<file path="src/rtl/bracket_pkg.sv">
// Shared constants, state encoding and character classification for bracket_seq_checker.
package bracket_pkg;

    localparam logic [6:0] CH_LPAREN  = 7'h28;
    localparam logic [6:0] CH_RPAREN  = 7'h29;
    localparam logic [6:0] CH_LSQUARE = 7'h5B;
    localparam logic [6:0] CH_RSQUARE = 7'h5D;
    localparam logic [6:0] CH_LCURLY  = 7'h7B;
    localparam logic [6:0] CH_RCURLY  = 7'h7D;

    typedef enum logic [1:0] {
        BR_PAREN  = 2'd0,
        BR_SQUARE = 2'd1,
        BR_CURLY  = 2'd2
    } br_type_e;

    typedef enum logic [1:0] {
        ST_IDLE = 2'd0,
        ST_BAL  = 2'd1,
        ST_OPEN = 2'd2,
        ST_ERR  = 2'd3
    } state_e;

    typedef struct packed {
        logic     is_open;
        logic     is_close;
        br_type_e kind;
    } char_class_t;

    // Square and curly brackets are only recognised when multi_en is set.
    function automatic char_class_t classify(input logic [6:0] ch, input logic multi_en);
        char_class_t c;
        c.is_open  = 1'b0;
        c.is_close = 1'b0;
        c.kind     = BR_PAREN;
        case (ch)
            CH_LPAREN:  c.is_open = 1'b1;
            CH_RPAREN:  c.is_close = 1'b1;
            CH_LSQUARE: begin c.is_open  = multi_en; c.kind = BR_SQUARE; end
            CH_RSQUARE: begin c.is_close = multi_en; c.kind = BR_SQUARE; end
            CH_LCURLY:  begin c.is_open  = multi_en; c.kind = BR_CURLY;  end
            CH_RCURLY:  begin c.is_close = multi_en; c.kind = BR_CURLY;  end
            default: ;
        endcase
        return c;
    endfunction

endpackage

</file>
<file path="src/rtl/bracket_stack.sv">
// LIFO of bracket type codes with clear; ptr doubles as the nesting depth.
module bracket_stack
    import bracket_pkg::*;
#(
    parameter  int unsigned MAX_DEPTH = 16,
    localparam int unsigned PTR_W     = $clog2(MAX_DEPTH + 1)
) (
    input  logic             clk,
    input  logic             clr,
    input  logic             push,
    input  logic             pop,
    input  logic             clear,
    input  br_type_e         push_type,
    output logic             full,
    output logic             empty,
    output br_type_e         top,
    output logic [PTR_W-1:0] ptr
);

    localparam int unsigned IDX_W = (MAX_DEPTH > 1) ? $clog2(MAX_DEPTH) : 1;

    br_type_e         mem_q [MAX_DEPTH];
    logic [PTR_W-1:0] ptr_q, ptr_d;

    assign full  = (ptr_q == PTR_W'(MAX_DEPTH));
    assign empty = (ptr_q == '0);
    assign top   = empty ? BR_PAREN : mem_q[IDX_W'(ptr_q - PTR_W'(1))];
    assign ptr   = ptr_q;

    always_comb begin
        ptr_d = ptr_q;
        if (clear)              ptr_d = '0;
        else if (push && !full) ptr_d = ptr_q + PTR_W'(1);
        else if (pop && !empty) ptr_d = ptr_q - PTR_W'(1);
    end

    always_ff @(posedge clk or negedge clr) begin
        if (!clr) ptr_q <= '0;
        else      ptr_q <= ptr_d;
    end

    // Contents are don't-care after reset, so storage carries no reset.
    always_ff @(posedge clk) begin
        if (push && !full && !clear) mem_q[IDX_W'(ptr_q)] <= push_type;
    end

endmodule

</file>
<file path="config.mk">
export PLATFORM = asap7
export DESIGN_NAME = bracket_stack
export DESIGN_NICKNAME = d
export VERILOG_FILES = /design/src/rtl/bracket_pkg.sv /design/src/rtl/bracket_stack.sv
export SDC_FILE = /design/constraint.sdc
export NUM_CORES = 1
export LEC_CHECK = 0
export BUFFER_PORTS_ARGS = -buffer_cell BUFx4_ASAP7_75t_R
export CAP_MARGIN = 25
export CORE_UTILIZATION = 40
export CORNER = BC
export DETAILED_ROUTE_END_ITERATION = 12
export GPL_TIMING_DRIVEN = 0
export PLACE_DENSITY_LB_ADDON = 0.05
export SYNTH_ARGS = -nofsm -noshare
export SYNTH_HDL_FRONTEND = slang
export SYNTH_SLANG_ARGS = --single-unit
</file>
<file path="constraint.sdc">
# times in ps, capacitances in fF
create_clock -name clk -period 185 [get_ports clk]
set_clock_uncertainty 10 [all_clocks]
set_input_delay 0 -clock clk [delete_from_list [all_inputs] [get_ports clk]]
set_output_delay 0 -clock clk [all_outputs]
set_load 0.5 [all_outputs]
</file>
==> results of run 1 <==
logic make-up after synthesis:
kind of cell / after synthesis
flops: 37
compound gates: 73
other cells: 1
simple gates: 98
buf+inv: 35
xor+xnor: 2
cells in the final DEF, fill, tap and decap left out, types with 2 or more instances in the layout:
cell type,count
TIEHIx1,5
BUFx2,25
AND5x1,2
AND3x1,5
BUFx6f,13
AO21x1,8
NAND2x1,44
BUFx3,18
BUFx4f,2
AND2x2,6
INVx3,2
INVx2,3
BUFx12f,2
AOI21x1,2
AND4x1,2
NAND2x2,4
OR3x1,7
OAI21x1,7
OR4x1,18
DFFASRHQNx1,5
BUFx4,10
OA211x2,8
AND2x4,2
INVx1,11
AO21x2,2
OAI22x1,2
OR2x2,3
NOR2x1,2
DFFHQNx1,32
OA21x2,40
power by group:
part	total, uW	leakage (uW)	switching [uW]	internal [uW]
clock	227	0.000761	106	121
combinational	737	0.0207	299	439
sequential	568	0.00493	84.1	484
total	1530	0.0264	489	1040
per-layer routing:
layer | wire [um] | GRT usage, % | up-vias
M7 | 0 | 0 | -
M6 | 0 | 0 | 0
M5 | 14 | 1.70 | 0
M4 | 52 | 2.17 | 16
M3 | 338 | 14.9 | 117
M2 | 306 | 19.2 | 1329
M1 | - | - | 960
final cells by class:
| class | instances | area, um^2 |
|---|---|---|
| Clock buffer | 7 | 0.919 |
| Sequential cell | 37 | 11.2 |
| Fill cell | 422 | 36.1 |
| Tie cell | 5 | 0.219 |
| Multi-Input combinational cell | 173 | 17.8 |
| Timing Repair Buffer | 47 | 4.74 |
| Tap cell | 64 | 1.87 |
| Buffer | 17 | 1.85 |
| Inverter | 17 | 0.889 |
state kept, by name, indices dropped and copies added, names as in the netlist:
register and flops:
ptr 5, mem_q 32
stage by stage:
step / cell area [um^2] / util [%] / total power (uW) / setup TNS [ps]
after floorplan: 31.3 / - / 1100 / -33.2
after global placement: 34.6 / 45.8 / 1200 / -425
after detailed placement: 34.6 / 45.8 / 1200 / -436
after CTS: 38.1 / 50.4 / 1480 / -327
after global routing: 39.5 / 52.3 / 1580 / -549
final: 39.5 / 52.3 / 1530 / -383
critical path: cells and delay by family (launching register included):
family,cells,cell delay [ps]
compound gates,3,60
flops,1,49
buf+inv,3,46
simple gates,2,30
how the worst max path moves through the flow:
stage	to	slack, ps	from
final	top[1]	-52	ptr[1]
after CTS	top[1]	-52	ptr[1]
after global placement	top[0]	-19	ptr[1]
after floorplan	mem_q[0][1]	-3	ptr[0]
after detailed placement	top[0]	-21	ptr[1]
after global routing	top[1]	-57	ptr[1]
timing repair:
action                                  in CTS  in global routing
pin swaps                                   20                 22
cloned                                       1                  1
hold buffers                                13                  0
resized for setup                           15                 22
endpoints found under the setup margin      36                 36
setup buffers                               13                  5
hold endpoints to repair                    36                  0
==> results.sh, run 1 <==
export IMPL_p_leak_uw=0.0264
export IMPL_hold_end="mem_q[5][1]"
export IMPL_row_count=32
export IMPL_cts_sinks=37
export IMPL_netlist_area_leader_share_pct=30.1
export IMPL_yosys_warnings=1
export IMPL_place_hpwl_um=477
export IMPL_path_clk_slew_ps=29
export IMPL_clk_path_buf_depth=2
export IMPL_wl_per_cell_um=1.94
export IMPL_finalHoldViolations=0
export IMPL_reg2reg_slack_ps=-15
export IMPL_worstReg2RegEnd="mem_q[15][0]"
export IMPL_seq_area_frac_synth_pct=36.2
export IMPL_routed_via_count=2422
export IMPL_power_per_cell_area_nw_per_um2=38800
export IMPL_synthSimpleGateAreaFrac_pct=29.1
export IMPL_grt_pass1_vias=2148
export IMPL_crit_chain="BUFx6f -> BUFx12f -> NAND2x1 -> OA211x2 -> OA21x2 -> OA21x2 -> OR4x1 -> BUFx4f"
export IMPL_place_ws_ps=-21.2
export IMPL_io_pins=16
export IMPL_status="finished, violations left"
export IMPL_ys_seq_elements=37
export IMPL_reg2regPathDepth=7
export IMPL_synth_xor_xnor_area_share_pct=1.03
export IMPL_min_path_cells=5
export IMPL_worstHoldStart="clear"
export IMPL_htreeDepth=2
export IMPL_ys_types=33
export IMPL_critPathMaxFanout=5
export IMPL_slew_headroom_pct=87.6
export IMPL_grt_max_degree=12
export IMPL_cp_arrival_ps=227
export IMPL_holdWs_ps=1.60
export IMPL_synthCells=246
export IMPL_first_iter_violations=35
export IMPL_finalWorstSetupSlack_ps=-51.7
export IMPL_placedCellCount=328
export IMPL_netlist_top_cells_area="DFFHQNx1, NAND2x1, OA21x2, DFFASRHQNx1, OR4x1"
export IMPL_rsz0062_at_grt="yes"
export IMPL_worstReg2RegStart="ptr[1]"
export IMPL_final_cells=367
export IMPL_final_layout_size_suffix_gt1_share_pct=49.5
export IMPL_cts_buffers=5
export IMPL_drc=0
export IMPL_finalCriticalPeriod_ps=237
export IMPL_slew_violations=0
export IMPL_die_w_um=10.8
export IMPL_async_reset_ff_share_pct=13.5
export IMPL_yosysTopAreaCell="DFFHQNx1"
export IMPL_start_util_pct=41.0
export IMPL_synth_fa_ha_area_share_pct=0
export IMPL_routed_wirelength_um=711
export IMPL_crit_top_cell="OA21x2"
export IMPL_cpMaxStageDelayCell="DFFASRHQNx1"
export IMPL_final_setup_viol_count=32
export IMPL_grt_pass1_wl_um=1100
export IMPL_insertion_delay_ps=38
export IMPL_viasPerCell=6.60
export IMPL_maxCapViolCount=0
export IMPL_synth_most_common_cell="NAND2x1"
export IMPL_max_stage_delay_ps=49
export IMPL_grt_util_all_layers_pct=7.79
export IMPL_first_pass_iters=3
export IMPL_ys_flop_type="DFFHQNx1"
export IMPL_hp_class="in2reg"
export IMPL_end_kind="output pin"
export IMPL_syn_area_per_cell_um2=0.126
export IMPL_tritoncts="done"
export IMPL_synth_compound_area_share_pct=25.8
export IMPL_cts_root_buf="BUFx2"
export IMPL_critPathLaunchType="flop"
export IMPL_failed_checks="negative setup slack"
export IMPL_area_growth_pct=27.5
export IMPL_worstSetupPathType="reg2out"
export IMPL_synth_comb_area_leader="simple AND/OR/NAND/NOR gates"
export IMPL_fin_crit_sh_pct=128
export IMPL_vdd_drop_max_mv=6.68
export IMPL_worstMarginPinSlew_ps=39.6
export IMPL_nets=310
export IMPL_portBuffers=14
export IMPL_synthTopCellsByCount="NAND2x1, OA21x2, DFFHQNx1"
export IMPL_die_h_um=10.8
export IMPL_antenna_left=0
export IMPL_n_antenna_cell=0
export IMPL_fmax_mhz=4230
export IMPL_gp_congestion=0.577
export IMPL_netlist_area_um2=31.0
export IMPL_crit_required_ps=175
export IMPL_coreArea_um2=75.6
export IMPL_globalRouteOverflowTotal=0
export IMPL_dieArea_um2=117
(Power assumes the default switching activity.)
==> run 2: changes to the inputs <==
--- a/config.mk
+++ b/config.mk
@@ -7,10 +7,10 @@
 export LEC_CHECK = 0
 export BUFFER_PORTS_ARGS = -buffer_cell BUFx4_ASAP7_75t_R
 export CAP_MARGIN = 25
+export CORE_ASPECT_RATIO = 0.6
 export CORE_UTILIZATION = 40
 export CORNER = BC
 export DETAILED_ROUTE_END_ITERATION = 12
-export GPL_TIMING_DRIVEN = 0
 export PLACE_DENSITY_LB_ADDON = 0.05
 export SYNTH_ARGS = -nofsm -noshare
 export SYNTH_HDL_FRONTEND = slang
==> results.sh, run 2 (synthesized netlist as in run 1, its figures left out) <==
export IMPL_status="finished, violations left"
export IMPL_failed_checks="negative setup slack"
export IMPL_clk_path_buf_depth=2
export IMPL_path_clk_slew_ps=17
export IMPL_die_h_um=8.82
export IMPL_row_count=24
export IMPL_globalRouteOverflowTotal=0
export IMPL_end_kind="output pin"
export IMPL_finalHoldViolations=0
export IMPL_rsz0062_at_grt="yes"
export IMPL_worstReg2RegEnd="mem_q[12][1]"
export IMPL_dieArea_um2=118
export IMPL_finalCriticalPeriod_ps=244
export IMPL_worstReg2RegStart="ptr[0]"
export IMPL_fin_crit_sh_pct=132
export IMPL_routed_via_count=2522
export IMPL_tritoncts="done"
export IMPL_fillers=397
export IMPL_wl_per_cell_um=2.07
export IMPL_die_w_um=13.4
export IMPL_io_pins=16
export IMPL_antenna_left=0
export IMPL_hp_class="in2async"
export IMPL_vdd_drop_max_mv=6.56
export IMPL_insertion_delay_ps=42
export IMPL_finalWorstSetupSlack_ps=-59.3
export IMPL_portBuffers=15
export IMPL_area_growth_pct=25.2
export IMPL_n_antenna_cell=0
export IMPL_fin_util_pct=52.8
export IMPL_first_iter_violations=92
export IMPL_max_stage_delay_ps=50
export IMPL_p_leak_uw=0.0259
export IMPL_power_per_cell_area_nw_per_um2=39100
export IMPL_drc=0
export IMPL_reg2reg_slack_ps=-27
export IMPL_final_layout_size_suffix_gt1_share_pct=49.0
export IMPL_maxCapViolCount=0
export IMPL_nets=316
export IMPL_path_delay_family="buffers and inverters"
export IMPL_cpMaxStageDelayCell="DFFASRHQNx1"
export IMPL_grt_max_degree=20
export IMPL_place_ws_ps=-15.4
export IMPL_cts_sinks=37
export IMPL_cp_arrival_ps=234
export IMPL_critPathLaunchType="flop"
export IMPL_fmax_mhz=4090
export IMPL_htreeDepth=2
export IMPL_final_common_cell="NAND2x1"
export IMPL_crit_chain="BUFx6f -> BUFx6f -> NAND2x1 -> OA211x2 -> AO21x1 -> AND3x1 -> OR4x1 -> BUFx4"
export IMPL_place_hpwl_um=508
export IMPL_slew_headroom_pct=84.9
export IMPL_critPathBufInv=3
export IMPL_gp_congestion=0.565
export IMPL_slew_violations=0
export IMPL_routed_wirelength_um=740
export IMPL_worstMarginPinSlew_ps=48.2
export IMPL_grt_util_all_layers_pct=7.98
export IMPL_cts_buffers=5
export IMPL_grt_pass1_wl_um=1140
export IMPL_first_pass_iters=2
export IMPL_final_setup_viol_count=36
export IMPL_layout_common_cells="NAND2x1, OA21x2, BUFx3, DFFHQNx1"
export IMPL_regMostFlops="mem_q"
export IMPL_cts_root_buf="BUFx4"
export IMPL_crit_top_cell="BUFx6f"
export IMPL_coreArea_um2=73.5
export IMPL_worstSetupPathType="reg2out"
export IMPL_start_util_pct=42.2
export IMPL_largest_reg_flops=32
export IMPL_critPathMaxFanout=6
export IMPL_reg2regPathDepth=8
export IMPL_crit_required_ps=175
export IMPL_viasPerCell=7.04
export IMPL_grt_pass1_vias=2202
[run 2: worst max path at each step]
stage	startpoint	endpoint	slack (ps)	cells past startpoint
2_1_floorplan	ptr[0]	mem_q[0][1]	-3	7
3_3_place_gp	ptr[0]	top[1]	-16	6
3_5_place_dp	ptr[1]	mem_q[2][1]	-15	6
4_1_cts	ptr[1]	top[1]	-59	8
5_1_grt	ptr[1]	top[1]	-65	8
6_report	ptr[1]	top[1]	-59	8
[run 2: through the flow]
step	hold WS [ps]	std cells	power [uW]	area, um^2	setup TNS, ps
finish	3.26	358	1520	38.8	-513
global route	0.892	358	1560	38.8	-653
CTS	1.36	353	1490	38.0	-432
detailed placement	-8.12	323	1240	35.2	-297
global placement	-8.02	323	1250	35.2	-343
floorplan	-26.9	250	1100	31.3	-33.2
[run 2: what timing repair did]
| action | 4_1_cts | 5_1_grt |
|---|---|---|
| setup endpoints to repair | 28 | 41 |
| cloned | 1 | 0 |
| pin swaps | 16 | 15 |
| resized for setup | 6 | 9 |
| setup buffers | 8 | 5 |
| hold endpoints to repair | 41 | 0 |
| hold buffers | 13 | 0 |
[run 2: metal layers]
| metal | up-vias | GRT usage, % | routed length, um |
|---|---|---|---|
| M7 | - | 0 | 0 |
| M6 | 0 | 0 | 0 |
| M5 | 0 | 1.83 | 14 |
| M4 | 21 | 2.80 | 70 |
| M3 | 161 | 13.3 | 311 |
| M2 | 1365 | 21.0 | 344 |
| M1 | 975 | - | - |
[run 2: area by class of cell]
cell class,count,area [um^2],share of cell area (%)
inverter,17,0.816,2.10
clock inverter,1,0.0729,0.188
sequential,37,11.2,28.9
timing repair buffer,69,6.53,16.8
clock buffer,7,0.816,2.10
tap,48,1.40,3.60
tie,5,0.219,0.563
multi-input combinational,174,17.7,45.7
[run 2: where the power goes]
| group | internal, uW | switching [uW] | leakage, uW | total (uW) |
|---|---|---|---|---|
| Combinational | 434 | 291 | 0.0203 | 725 |
| Sequential | 485 | 91.4 | 0.00493 | 576 |
| Clock | 111 | 105 | 0.000701 | 215 |
[run 2: worst register-to-register path, stage delays in order, from the launching register on]
cell and delay, ps:
DFFASRHQNx1 51, BUFx3 22, NAND2x1 10, BUFx6f 15
BUFx3 15, BUFx4f 16, OR4x1 37, NAND2x1 14
OA21x2 17
==> run 3: changes to the inputs <==
--- a/config.mk
+++ b/config.mk
@@ -11,7 +11,7 @@
 export CORE_UTILIZATION = 40
 export CORNER = BC
 export DETAILED_ROUTE_END_ITERATION = 12
-export PLACE_DENSITY_LB_ADDON = 0.05
+export SLEW_MARGIN = 20
 export SYNTH_ARGS = -nofsm -noshare
 export SYNTH_HDL_FRONTEND = slang
 export SYNTH_SLANG_ARGS = --single-unit
==> results.sh, run 3 (synthesized netlist as in run 1, its figures left out) <==
export IMPL_io_pins=16
export IMPL_wl_per_cell_um=2.02
export IMPL_die_h_um=8.82
export IMPL_cts_buffers=5
export IMPL_fillers=382
export IMPL_area_growth_pct=27.4
export IMPL_viasPerCell=7.08
export IMPL_slew_headroom_pct=84.8
export IMPL_fin_crit_sh_pct=132
export IMPL_dr_wl_m4_um=72
export IMPL_placed_area_um2=34.7
export IMPL_routed_wirelength_um=730
export IMPL_regMostFlops="mem_q"
export IMPL_globalRouteOverflowTotal=0
export IMPL_tritoncts="done"
export IMPL_grt_pass1_wl_um=1140
export IMPL_slew_violations=0
export IMPL_first_iter_violations=83
export IMPL_coreArea_um2=73.5
export IMPL_rsz0062_at_grt="yes"
export IMPL_first_pass_iters=4
export IMPL_path_delay_family="flip-flops"
export IMPL_crit_chain="BUFx3 -> BUFx6f -> NAND2x1 -> OA211x2 -> AO21x1 -> AND3x1 -> OR4x1 -> BUFx4f"
export IMPL_worstSetupPathType="reg2out"
export IMPL_finalWorstSetupSlack_ps=-58.9
export IMPL_grt_max_degree=17
export IMPL_n_antenna_cell=0
export IMPL_final_layout_size_suffix_gt1_share_pct=50.2
export IMPL_gp_congestion=0.548
export IMPL_insertion_delay_ps=43
export IMPL_dieArea_um2=118
export IMPL_place_ws_ps=-24.2
export IMPL_critPathMaxFanout=5
export IMPL_critPathLaunchType="flop"
export IMPL_hp_class="in2async"
export IMPL_maxCapViolCount=0
export IMPL_fin_util_pct=53.8
export IMPL_grt_util_all_layers_pct=7.90
export IMPL_row_count=24
export IMPL_wl_m3_um=309
export IMPL_crit_required_ps=175
export IMPL_failed_checks="negative setup slack"
export IMPL_cpMaxStageDelayCell="DFFASRHQNx1"
export IMPL_vdd_drop_max_mv=6.91
export IMPL_die_w_um=13.4
export IMPL_antenna_left=0
export IMPL_placedCellCount=319
export IMPL_largest_reg_flops=32
export IMPL_place_hpwl_um=508
export IMPL_nets=319
export IMPL_routed_via_count=2557
export IMPL_fmax_mhz=4100
export IMPL_power_per_cell_area_nw_per_um2=38400
export IMPL_max_stage_delay_ps=55
export IMPL_cp_arrival_ps=234
export IMPL_drc=0
export IMPL_clk_path_buf_depth=2
export IMPL_cts_sinks=37
export IMPL_final_cell_area_um2=39.5
export IMPL_final_setup_viol_count=31
export IMPL_finalCriticalPeriod_ps=244
export IMPL_m2Wirelength_um=330
export IMPL_cts_root_buf="BUFx4"
export IMPL_end_kind="output pin"
export IMPL_worstMarginPinSlew_ps=48.6
export IMPL_start_util_pct=42.2
export IMPL_finalHoldViolations=0
export IMPL_portBuffers=15
export IMPL_final_cells=361
export IMPL_critPathBufInv=3
export IMPL_path_clk_slew_ps=18
export IMPL_htreeDepth=2
export IMPL_final_common_cell="NAND2x1"
export IMPL_p_leak_uw=0.0269
export IMPL_status="finished, violations left"
export IMPL_grt_pass1_vias=2187
export IMPL_layout_common_cells="NAND2x1, OA21x2, DFFHQNx1, BUFx3, OR4x1"
==> run 3: worst min-delay path, cell delays in order <==
cell,delay [ps]
BUFx2,10
BUFx2,11
BUFx2,11
BUFx4,16
BUFx2,12
BUFx2,18
==> run 3: worst paths after layout <==
check / startpoint / endpoint / slack (ps) / depth (start not counted)
max reg2reg: ptr[1] / ptr[2] / -14 / 7
max: ptr[1] / top[1] / -59 / 8
min: clr / ptr[3] / 2 / 6
max in group asynchronous: clr / ptr[4] / 149 / 6
min in group clk: pop / ptr[0] / 3 / 5
min reg2reg: mem_q[0][0] / mem_q[0][0] / 34 / 2
==> run 3: through the flow <==
step | total power, uW | setup TNS (ps) | hold WS, ps
2_1_floorplan | 1100 | -33.2 | -26.9
5_1_grt | 1560 | -353 | 1.84
3_5_place_dp | 1220 | -539 | -8.50
4_1_cts | 1490 | -235 | 1.47
3_3_place_gp | 1220 | -533 | -8.32
6_report | 1520 | -241 | 1.79
==> run 3: cell type report <==
class / count / area, um^2 / area share, %
Tap cell: 48 / 1.40 / 3.54
Clock buffer: 6 / 0.583 / 1.48
Inverter: 17 / 0.889 / 2.25
Sequential cell: 37 / 11.2 / 28.4
Tie cell: 5 / 0.219 / 0.554
Timing Repair Buffer: 72 / 7.07 / 17.9
Clock inverter: 2 / 0.175 / 0.443
Multi-Input combinational cell: 174 / 17.9 / 45.4
==> run 3: what timing repair did <==
action,in CTS,in global routing
endpoints found under the setup margin,41,41
gates resized for setup,20,10
setup buffers,11,8
endpoints found under the hold margin,42,0
cloned,2,0
pin swaps,17,18
hold buffers,14,0
==> run 3: per-layer routing <==
metal	share of wire [%]	vias up	GRT usage [%]
M6	0	0	0
M1	-	981	-
M2	45	1389	21.3
M7	0	-	0
M3	42	162	12.7
M5	2.3	0	2.05
M4	9.9	25	2.57
==> run 3: report_power, final <==
group / total (uW) / switching [uW] / internal [uW]
Combinational: 750 / 303 / 447
Sequential: 576 / 91.5 / 485
Clock: 192 / 113 / 79.1
Total: 1520 / 507 / 1010
